$ cat src/rtl/exc_ctrl.sv
// exc_ctrl: overflow/interrupt exception controller with eret handling
// and the CP0 Status(12)/Cause(13)/EPC(14) registers.
// Ports: clk, rst_n (async, active-low); EX-stage inputs ovf_i, ex_valid_i,
// pc_ex_i, eret_i, mtc0_i, cp0_addr_i, cp0_wdata_i; async int_i.
// Outputs: cp0_rdata_o, kill_o (comb), flush_o, redirect_o,
// redirect_pc_o, busy_o (registered).
// Build option: define EXC_EXT_INT_EN to enable external interrupts.
module exc_ctrl #(
    parameter logic [31:0] HANDLER_ADDR = 32'h0000_0080
) (
    input  logic        clk,
    input  logic        rst_n,
    input  logic        ovf_i,
    input  logic        ex_valid_i,
    input  logic [31:0] pc_ex_i,
    input  logic        eret_i,
    input  logic        int_i,
    input  logic        mtc0_i,
    input  logic [4:0]  cp0_addr_i,
    input  logic [31:0] cp0_wdata_i,
    output logic [31:0] cp0_rdata_o,
    output logic        kill_o,
    output logic        flush_o,
    output logic        redirect_o,
    output logic [31:0] redirect_pc_o,
    output logic        busy_o
);

    typedef enum logic [1:0] {
        S_IDLE,
        S_FLUSH,
        S_VECTOR,
        S_RETURN
    } state_t;

    state_t      state_q;
    logic        ie_q;
    logic        exl_q;
    logic [4:0]  code_q;
    logic [31:0] epc_q;
    logic        flush_q;
    logic        redir_q;
    logic [31:0] rpc_q;
    logic        busy_q;
    logic        ip;

`ifdef EXC_EXT_INT_EN
    logic sync1_q;
    logic sync2_q;

    always_ff @(posedge clk or negedge rst_n) begin
        if (!rst_n) begin
            sync1_q <= 1'b0;
            sync2_q <= 1'b0;
        end else begin
            sync1_q <= int_i;
            sync2_q <= sync1_q;
        end
    end

    assign ip = sync2_q;
`else
    // Interrupt input is ignored; IP is tied low so IE has no effect.
    assign ip = 1'b0 & int_i;
`endif

    logic accept;
    logic ovf_ev;
    logic int_ev;
    logic eret_ev;
    logic mtc0_ev;

    assign accept  = (state_q == S_IDLE) & ex_valid_i;
    assign ovf_ev  = accept & ovf_i & ~exl_q;
    assign int_ev  = accept & ~ovf_ev & ie_q & ~exl_q & ip;
    assign eret_ev = accept & ~ovf_ev & ~int_ev & eret_i;
    assign mtc0_ev = accept & ~ovf_ev & ~int_ev & ~eret_i & mtc0_i;

    // Gated by rst_n so every output is 0 while reset is held.
    assign kill_o = rst_n & ovf_i & ex_valid_i;

    always_ff @(posedge clk or negedge rst_n) begin
        if (!rst_n) begin
            state_q <= S_IDLE;
            ie_q    <= 1'b0;
            exl_q   <= 1'b0;
            code_q  <= 5'd0;
            epc_q   <= 32'd0;
            flush_q <= 1'b0;
            redir_q <= 1'b0;
            rpc_q   <= 32'd0;
            busy_q  <= 1'b0;
        end else begin
            flush_q <= 1'b0;
            redir_q <= 1'b0;
            rpc_q   <= 32'd0;
            busy_q  <= 1'b0;
            unique case (state_q)
                S_IDLE: begin
                    if (ovf_ev | int_ev) begin
                        epc_q   <= pc_ex_i;
                        code_q  <= ovf_ev ? 5'd12 : 5'd0;
                        exl_q   <= 1'b1;
                        state_q <= S_FLUSH;
                        flush_q <= 1'b1;
                        busy_q  <= 1'b1;
                    end else if (eret_ev) begin
                        exl_q   <= 1'b0;
                        state_q <= S_RETURN;
                        flush_q <= 1'b1;
                        redir_q <= 1'b1;
                        rpc_q   <= epc_q;
                        busy_q  <= 1'b1;
                    end else if (mtc0_ev) begin
                        if (cp0_addr_i == 5'd12) begin
                            ie_q  <= cp0_wdata_i[0];
                            exl_q <= cp0_wdata_i[1];
                        end else if (cp0_addr_i == 5'd14) begin
                            epc_q <= cp0_wdata_i;
                        end
                    end
                end
                S_FLUSH: begin
                    state_q <= S_VECTOR;
                    flush_q <= 1'b1;
                    redir_q <= 1'b1;
                    rpc_q   <= HANDLER_ADDR;
                    busy_q  <= 1'b1;
                end
                S_VECTOR, S_RETURN: begin
                    state_q <= S_IDLE;
                end
                default: begin
                    state_q <= S_IDLE;
                end
            endcase
        end
    end

    assign flush_o       = flush_q;
    assign redirect_o    = redir_q;
    assign redirect_pc_o = rpc_q;
    assign busy_o        = busy_q;

    always_comb begin
        cp0_rdata_o = 32'd0;
        case (cp0_addr_i)
            5'd12:   cp0_rdata_o = {30'd0, exl_q, ie_q};
            5'd13:   cp0_rdata_o = {21'd0, ip, 3'd0, code_q, 2'd0};
            5'd14:   cp0_rdata_o = epc_q;
            default: cp0_rdata_o = 32'd0;
        endcase
    end

endmodule

$ cat config.mk
export PLATFORM = ihp-sg13g2
export DESIGN_NAME = exc_ctrl
export DESIGN_NICKNAME = d
export VERILOG_FILES = /design/src/rtl/exc_ctrl.sv
export SDC_FILE = /design/constraint.sdc
export NUM_CORES = 1
export LEC_CHECK = 0
export CORE_ASPECT_RATIO = 0.8
export CORE_MARGIN = 25
export CORE_UTILIZATION = 54
export CTS_CLUSTER_SIZE = 4
export DETAILED_ROUTE_END_ITERATION = 6
export DONT_BUFFER_PORTS = 1
export PLACE_DENSITY = 0.84
export RECOVER_POWER = 25
export SETUP_SLACK_MARGIN = 0.4
export SLEW_MARGIN = 20
export SYNTH_ARGS = -nofsm -noshare
export SYNTH_HDL_FRONTEND = slang
export SYNTH_SLANG_ARGS = --single-unit
export TNS_END_PERCENT = 20
$ cat constraint.sdc
create_clock -name clk -period 3 [get_ports clk]
set_clock_uncertainty 0.1 [all_clocks]
set_input_delay 0.6 -clock clk [delete_from_list [all_inputs] [get_ports clk]]
set_output_delay 0.6 -clock clk [all_outputs]
set_load 0.005 [all_outputs]
# Word-level counts from Yosys, hierarchy flattened

Index checks and enable logic that the tools add are counted.

Register bits: 71
Latch bits: 0
Memory bits (writable): 0
Memory bits (read-only): 0
Bits of input ports: 76
Output and inout bits: 68
Logic and storage cells: 61
Memories kept: 0

Add/sub/neg operators: 0
Multiply operators: 0
Divide/modulo/power cells: 0
$lt $le $gt $ge: 0
Equal/unequal tests: 9
Shifts and indexed selects: 0
Mux-type cells: 21
Bitwise gates (word level): 13
Reduce and logical (&&, ||, !) cells: 10

Operators with widths:

| operator                                                         | number |
|---|---|
| 32-bit 2-to-1 mux                                                | 7 |
| 32-bit case mux with 3 select lines                              | 1 |
| 32-bit case mux with 2 select lines                              | 1 |
| 5-bit by 4-bit == test with 1-bit output (second input constant) | 3 |
| 5-bit AND reduction                                              | 2 |
| 1-bit bitwise AND                                                | 9 |
| 1-bit 2-to-1 mux                                                 | 7 |
| 2-bit case mux with 3 select lines                               | 1 |
| 3-bit nonzero test                                               | 2 |
| 2-bit == test (second input constant)                            | 2 |
| 2-bit 2-to-1 mux                                                 | 2 |
| 2-bit != test (second input constant)                            | 2 |
| 1-bit inverter                                                   | 4 |
| 1-bit case mux with 2 select lines                               | 2 |
| 2-bit nonzero test                                               | 2 |
| 3-bit != test (second input constant)                            | 1 |
| 3-bit AND reduction                                              | 1 |
| 2-bit by 1-bit == test with 1-bit output (second input constant) | 1 |
| 2-bit logical NOT                                                | 1 |
| 2-bit AND reduction                                              | 1 |
| 2-bit OR reduction                                               | 1 |

# Depth between registers and ports, before layout

Gate-level depths: netlist (run 1).

Word-level depth: 11
Mapped depth: 7
Mapped depth without buffers: 4

# Worst setup path before layout (run 1)

Ideal clock, no wire load.

Path kind: in2out
From: in cp0_addr_i[2]
To: out cp0_rdata_o[4]
Arrival: 1.177 ns
Required time: 2.300 ns
Setup slack: 1.123 ns
Cell stages on the path: 4
Buffers on the path: 1
Path through: nand2_1 > nor4_2 > buf_1 > a21o_1

Longest elaborated chain between the ends: 2
Elaborated cells between the ends (all ways): 4
Those cells by class: eq/ne: 3; mux: 1

Ends and longest elaborated chain:

| what                                     | line | RTL |
|---|---|---|
| from (decl)                              | 19   | `input logic [4:0] cp0_addr_i,` |
| 5-bit by 4-bit == test with 1-bit output | 147  | `case (cp0_addr_i)` |
| 32-bit case mux with 3 select lines *    | 147  |  |
| to (decl)                                | 21   | `output logic [31:0] cp0_rdata_o,` |

Every way passes the cells marked *; elsewhere a longest branch is shown, timed or not.

# Final worst setup path (run 1)

From: in cp0_addr_i[2]
To: out cp0_rdata_o[10]

The elaborated chain is that of the path after synthesis.

==> results of run 1 <==
[registers in the layout, indices dropped and copies added, names as in the netlist]
register,count
epc_q,32
redirect_pc_o,32
state_q,2
busy_o,1
code_q,1
exl_q,1
ie_q,1
redirect_o,1
[critical path: stages]
cell     delay (ns)
nand2_1        0.10
nor4_2         0.29
buf_1          0.22
buf_1          0.19
and2_1         0.16
[placed cells by master, fill, tap and decap left out]
cell | netlist | layout
a21o_1 | 5 | 5
a21oi_1 | 2 | 2
a22oi_1 | 2 | 2
and2_1 | 59 | 59
and3_1 | 1 | 1
and4_1 | 3 | 3
buf_1 | 8 | 17
buf_2 | 5 | 2
buf_4 | 0 | 1
buf_8 | 3 | 16
dfrbpq_1 | 71 | 71
inv_1 | 4 | 13
mux2_1 | 65 | 65
nand2_1 | 3 | 3
nand2b_1 | 2 | 2
nor2_1 | 1 | 1
nor2b_1 | 2 | 2
nor4_1 | 3 | 3
nor4_2 | 1 | 1
or2_1 | 5 | 5
[cell type report]
class | instances | area share [%]
inverters | 4 | 0.356
clock buffers | 17 | 6.40
flip-flops and latches | 71 | 56.8
repair buffers | 19 | 2.31
clock inverters | 9 | 0.800
multi-input cells | 154 | 33.3
[cell families (layout without fill, tap and decap cells)]
group                  count (synthesis)  in the layout  share of synthesized area (%)
muxes                                 65             65                           20.6
buffers and inverters                 20             49                           3.43
and+or+nand+nor                       80             80                           13.2
DFF                                   71             71                           60.9
AOI/OAI and AO/OA                      9              9                           1.81
[per-layer routing]
metal | wire length (um) | part of all wire, % | track usage (%)
Metal2 | 6140 | 56 | 16.1
Metal3 | 4880 | 44 | 10.3
Metal4 | 17 | 0.15 | 0
Metal5 | 0 | 0 | 0
[power by group through the flow]
stage               Sequential, mW  Combinational, mW  Clock (mW)
floorplan                     1.79              0.312           0
global placement              1.84              0.329           0
detailed placement            1.84              0.339           0
CTS                           1.83              0.341       0.672
global route                  1.86              0.374       0.709
finish                        1.82              0.338       0.656
[worst max-delay path by stage]
stage	from	slack [ns]	to
floorplan	cp0_addr_i[2]	1.12	cp0_rdata_o[4]
global placement	cp0_addr_i[2]	0.76	cp0_rdata_o[12]
detailed placement	cp0_addr_i[2]	0.74	cp0_rdata_o[2]
CTS	cp0_addr_i[2]	0.74	cp0_rdata_o[2]
global route	cp0_addr_i[2]	0.63	cp0_rdata_o[2]
finish	cp0_addr_i[2]	0.73	cp0_rdata_o[10]
==> results.yml, run 1 <==
clock_tree:
  post_cts_setup_buffer_count: 0
  htreeDepth: 4
  tritoncts_clock_tree: "built"
  cts_inserted_buffers: 17
  post_cts_resize_count: 0
  path_clk_slew_ns: 0.03
  cts-hold-fix-buffers: 0
  cts_max_path_buffers: 2
  cts.sinks: 71
  ctsRootBufferMaster: "buf_4"
  clk_latency_ns: 0.33
power_and_ir_drop:
  power_mw: 2.82
  vdd.ir_drop.worst_uv: 3670
  cellPowerDensity_mw_per_mm2: 460
  power_switching_share_pct: 17.2
  netSwitchingPower_mw: 0.486
  pwr-share-comb_pct: 12.0
  seq_power_share_pct: 64.7
  p_int_mw: 2.33
  share_clk_of_total_power_pct: 23.3
  cellLeakagePower_nw: 282
synthesis:
  synth_top_cell_area_share_pct: 60.9
  yosysMostFrequentCell: "dfrbpq_1"
  synth.ff_latch_count: 71
  post-synth-top-area-cell: "dfrbpq_1"
  synth.avg_cell_area_sq_um: 23.3
  ys_top_cells_by_area: "dfrbpq_1, mux2_1, and2_1"
  sequential_cell_area_fraction_in_the_yosys_report_pct: 60.9
  most_used_flip_flop_cell_after_synthesis: "dfrbpq_1"
  post_synth_num_cell_types: 19
  yosys_warnings: 1
  post_synth_most_frequent_cells: "dfrbpq_1, mux2_1, and2_1"
  post_synth_inst_count: 245
  synth_nets: 321
  post_synth_instance_area_sq_mm: 0.00571
setup_path:
  critical_path.startpoint_type: "input port"
  crit-reg2reg-capture: "epc_q[13]"
  path_max_fanout: 8
  worst-setup-path-type: "input port to output pin"
  cp_data_required_time_ns: 2.30
  critPathArrivalTime_ns: 1.57
  setup.worst_path.end_class: "output pin"
  worstReg2RegStart: "state_q[1]"
  r2r_slack_ns: 1.22
  r2r.worst_path.cells: 7
die:
  fp.dieArea_sq_mm: 0.0234
  placement_rows: 23
  ios: 144
  initial_core_util_pct: 57.5
  die_width_um: 165
  taps: 0
  fp.coreArea_sq_mm: 0.00993
  die-height_um: 142
final_layout:
  share_of_final_layout_standard_cells_stronger_than_drive_strength_1_pct: 7.30
  antennaDiodeCount: 0
  multi_input_comb_area_sq_mm: 0.00204
  post-route-cell-area_sq_mm: 0.00612
  nFillCells: 457
  finish.utilization_pct: 61.6
  finalNetCount: 343
  layout.area.seq_sq_mm: 0.00348
  area_growth_syn_to_fin_pct: 7.15
  post_layout_nonfiller_instances: 274
timing:
  period_needed_ns: 2.27
  timing.final.setup_violations: 0
  whs_ns: 0.181
  maxSlewHeadroom_pct: 85.3
  transition_time_at_the_pin_with_the_least_slew_margin_ns: 0.369
  drv_fanout: 1
  finalCritPeriodShare_pct: 75.6
  finalWorstSetupSlack_ns: 0.731
  rsz_0062_raised_after_global_routing: "false"
  timing_max_transition_violations_final: 0
  max_freq_ghz: 0.441
  finalSetupTns_ns: 0
  endpoints_failing_hold: 0
global_route:
  grt_start_max_net_pins: 73
  grt_antenna_before_repair: 0
  first_pass_grt_wire_length_um: 15800
  grt.total_usage_pct: 6.44
  grt_pass1_vias: 1886
  grt_remaining_overflow: 0
flow_run:
  cap_violations: 0
route:
  via_per_inst: 6.24
  final_antenna_net_count: 0
  via_count: 1711
  dr.pass1.iters: 4
  detailedRoute.firstIterationViolations: 68
  detail_route.wirelength_um: 11000
  routed_wire_length_per_instance_um: 40.3
  post-route-drc-count: 0
placement:
  place.detailed.instances: 248
  post_dp_cell_area_sq_mm: 0.00568
  dp.final_hpwl_um: 8930
  pre_cts_slack_ns: 0.738
  port_buffers: 0
  routabilityCongestion: 0.537
outcome:
  status: "complete, but fails checks"
  failed_checks: "fanout limit"
hold_path:
  worst_hold_startpoint: "epc_q[11]"
  min_delay_worst_endpoint: "redirect_pc_o[11]"
  min_path_cells: 1
  hold_path_class: "register to register"
No activity file was read; power rests on OpenSTA's default activity.
==> inputs of run 2 (changes only) <==
--- a/config.mk
+++ b/config.mk
@@ -5,6 +5,7 @@
 export SDC_FILE = /design/constraint.sdc
 export NUM_CORES = 1
 export LEC_CHECK = 0
+export ABC_AREA = 1
 export CORE_ASPECT_RATIO = 0.8
 export CORE_MARGIN = 25
 export CORE_UTILIZATION = 54
==> constraint.sdc (replaced) <==
create_clock -name clk -period 2.14 [get_ports clk]
set_clock_uncertainty 0.1 [all_clocks]
set_input_delay 0.428 -clock clk [delete_from_list [all_inputs] [get_ports clk]]
set_output_delay 0.428 -clock clk [all_outputs]
set_load 0.005 [all_outputs]
==> run 2 against run 1 <==
- the flow still finishes with violations (fanout limit)
- synthesized area up 7.9%
- clock-buffer cell count is the same
- cell area up 8.5%
- global-route usage increased by 0.82 points
- register-to-register slack got worse by 0.67 ns
- via count up 51%
- combinational power increased by 51%
- routed wire length grew 17%
- sequential power up 35%
- critical path type unchanged
- largest power group unchanged
- highest routed layer unchanged
==> results.yml, run 2 <==
outcome:
  status: "complete, but fails checks"
  failed_checks: "fanout limit"
clock_tree:
  htreeDepth: 4
  cts_inserted_buffers: 17
  tritoncts_clock_tree: "built"
  path_clk_slew_ns: 0.03
  cts_max_path_buffers: 2
  post_cts_setup_buffer_count: 0
  cts.sinks: 71
  clk_latency_ns: 0.33
  ctsRootBufferMaster: "buf_4"
synthesis:
  post_synth_num_cell_types: 16
  synth.avg_cell_area_sq_um: 14.4
  post-synth-top-area-cell: "dfrbpq_1"
  post_synth_instance_area_sq_mm: 0.00616
  ys_top_cells_by_area: "dfrbpq_1, nand2_1, nor2_1"
  yosysMostFrequentCell: "nand2_1"
  synth_top_cell_area_share_pct: 56.4
  synth_nets: 503
  most_used_flip_flop_cell_after_synthesis: "dfrbpq_1"
  synth.ff_latch_count: 71
  post_synth_inst_count: 427
  post_synth_most_frequent_cells: "nand2_1, inv_1, dfrbpq_1"
  sequential_cell_area_fraction_in_the_yosys_report_pct: 56.4
  yosys_warnings: 1
placement:
  place.detailed.instances: 437
  dp.final_hpwl_um: 10700
  pre_cts_slack_ns: 0.302
  port_buffers: 0
  routabilityCongestion: 0.547
final_layout:
  share_of_final_layout_standard_cells_stronger_than_drive_strength_1_pct: 5.62
  mostFrequentLayoutCell: "nand2_1"
  post_layout_nonfiller_instances: 463
  final_cell_mix: "nand2_1, inv_1, dfrbpq_1"
  area_growth_syn_to_fin_pct: 7.74
  antennaDiodeCount: 0
  finalNetCount: 532
global_route:
  grt_start_max_net_pins: 73
  grt_antenna_before_repair: 0
  grt.total_usage_pct: 7.26
  grt_remaining_overflow: 0
  first_pass_grt_wire_length_um: 19300
  grt_pass1_vias: 2715
setup_path:
  cp_data_required_time_ns: 1.61
  cells_along_the_critical_path: "inv_1 > nand3_1 > nor2_2 > inv_4 > buf_4 > buf_2 > nor2_1"
  crit-reg2reg-capture: "epc_q[21]"
  worst-setup-path-type: "input port to output pin"
  critPathArrivalTime_ns: 1.11
  r2r_slack_ns: 0.55
  setup.worst_path.end_class: "output pin"
  path_max_fanout: 8
  slowest_cell_delay_on_critical_path_ns: 0.13
  worstReg2RegStart: "state_q[1]"
  critical_path_s_slowest_cell: "nand3_1"
  r2r.worst_path.cells: 10
  critical_path.startpoint_type: "input port"
route:
  final_antenna_net_count: 0
  post-route-drc-count: 0
  detailedRoute.firstIterationViolations: 174
  via_per_inst: 5.60
  via_count: 2592
  dr.pass1.iters: 4
  detail_route.wirelength_um: 12900
  routed_wire_length_per_instance_um: 27.9
power_and_ir_drop:
  share_clk_of_total_power_pct: 23.8
  cellLeakagePower_nw: 289
  cellPowerDensity_mw_per_mm2: 588
  seq_power_share_pct: 63.1
  vdd.ir_drop.worst_uv: 7230
  power_switching_share_pct: 20.5
  p_int_mw: 3.10
  netSwitchingPower_mw: 0.799
  pwr-share-comb_pct: 13.1
die:
  die-height_um: 146
  fp.coreArea_sq_mm: 0.0108
  ios: 144
  taps: 0
  die_width_um: 169
  fp.dieArea_sq_mm: 0.0247
  initial_core_util_pct: 57.3
  placement_rows: 24
timing:
  max_freq_ghz: 0.609
  finalWorstSetupSlack_ns: 0.499
  drv_fanout: 1
  finalSetupTns_ns: 0
  endpoints_failing_hold: 0
  finalCritPeriodShare_pct: 76.7
  period_needed_ns: 1.64
  timing_max_transition_violations_final: 0
  transition_time_at_the_pin_with_the_least_slew_margin_ns: 0.269
  timing.final.setup_violations: 0
  maxSlewHeadroom_pct: 89.3
  rsz_0062_raised_after_global_routing: "true"
hold_path:
  hold_path_class: "input port to async pin"
flow_run:
  cap_violations: 0
## run 2: cell types whose count changed in the layout (fill, tap and decap cells not counted), sizes merged, moves of 3 or more
cell   delta
and4      -3
and2     -59
inv      +68
nor2     +64
mux2     -65
a21o      -5
nand2   +105
nor3      +3
nand3    +37
or2       -5
o21ai    +38
nor4      -4
buf      +16
## run 2: repair_timing
item	CTS	global route
hold buffers	0	0
resized for setup	1	3
setup endpoints to repair	8	16
## run 2: per-stage QoR
step / hold WS [ns] / power, mW / utilization, % / area [sq um]
3_5_place_dp: 0.177 / 2.99 / 57.5 / 6190
2_1_floorplan: 0.163 / 2.85 / - / 6160
6_report: 0.0992 / 3.90 / 61.7 / 6640
4_1_cts: 0.117 / 3.92 / 61.6 / 6630
3_3_place_gp: 0.175 / 2.96 / 57.5 / 6190
5_1_grt: 0.105 / 4.10 / 61.7 / 6640
## run 2: how the worst max path moves through the flow
stage                  startpoint         endpoint  slack [ns]
global placement    cp0_addr_i[4]  cp0_rdata_o[23]        0.40
detailed placement          ovf_i        epc_q[21]        0.30
global route           state_q[1]        epc_q[21]        0.39
floorplan           cp0_addr_i[4]   cp0_rdata_o[4]        0.66
finish              cp0_addr_i[4]  cp0_rdata_o[23]        0.50
CTS                 cp0_addr_i[4]  cp0_rdata_o[21]        0.42
## run 2: power groups by stage
stage               Combinational (mW)  Clock (mW)  Sequential [mW]
CTS                              0.514       0.944             2.47
floorplan                        0.418           0             2.43
finish                           0.512       0.928             2.46
global placement                 0.486           0             2.47
detailed placement               0.510           0             2.48
global route                     0.600        1.01             2.50
## run 2: final cells by class
cell class | instances | area [sq um]
Fill cell | 579 | 4120
Sequential cell | 71 | 3480
Inverter | 72 | 397
Clock buffer | 17 | 392
Clock inverter | 9 | 49.0
Timing Repair Buffer | 35 | 263
Multi-Input combinational cell | 259 | 2060
## run 2: worst max-delay path: cells and delay by family
kind | cells | cell delay [ns]
AND/OR/NAND/NOR | 3 | 0.37
buffers and inverters | 4 | 0.31
## run 2: kinds of logic after synthesis
group,share of synthesized area (%)
DFF,56.4
AOI/OAI and AO/OA,5.74
buffers and inverters,10.2
and+or+nand+nor,27.6
## run 2: layer usage
metal / vias to the layer above / track usage, % / share of wire, % / wire length (um)
Metal1: 1405 / - / - / -
Metal2: 1120 / 18.3 / 54 / 6970
Metal3: 67 / 11.1 / 42 / 5500
Metal4: 0 / 0.486 / 3.7 / 473
Metal5: - / 0 / 0 / 0
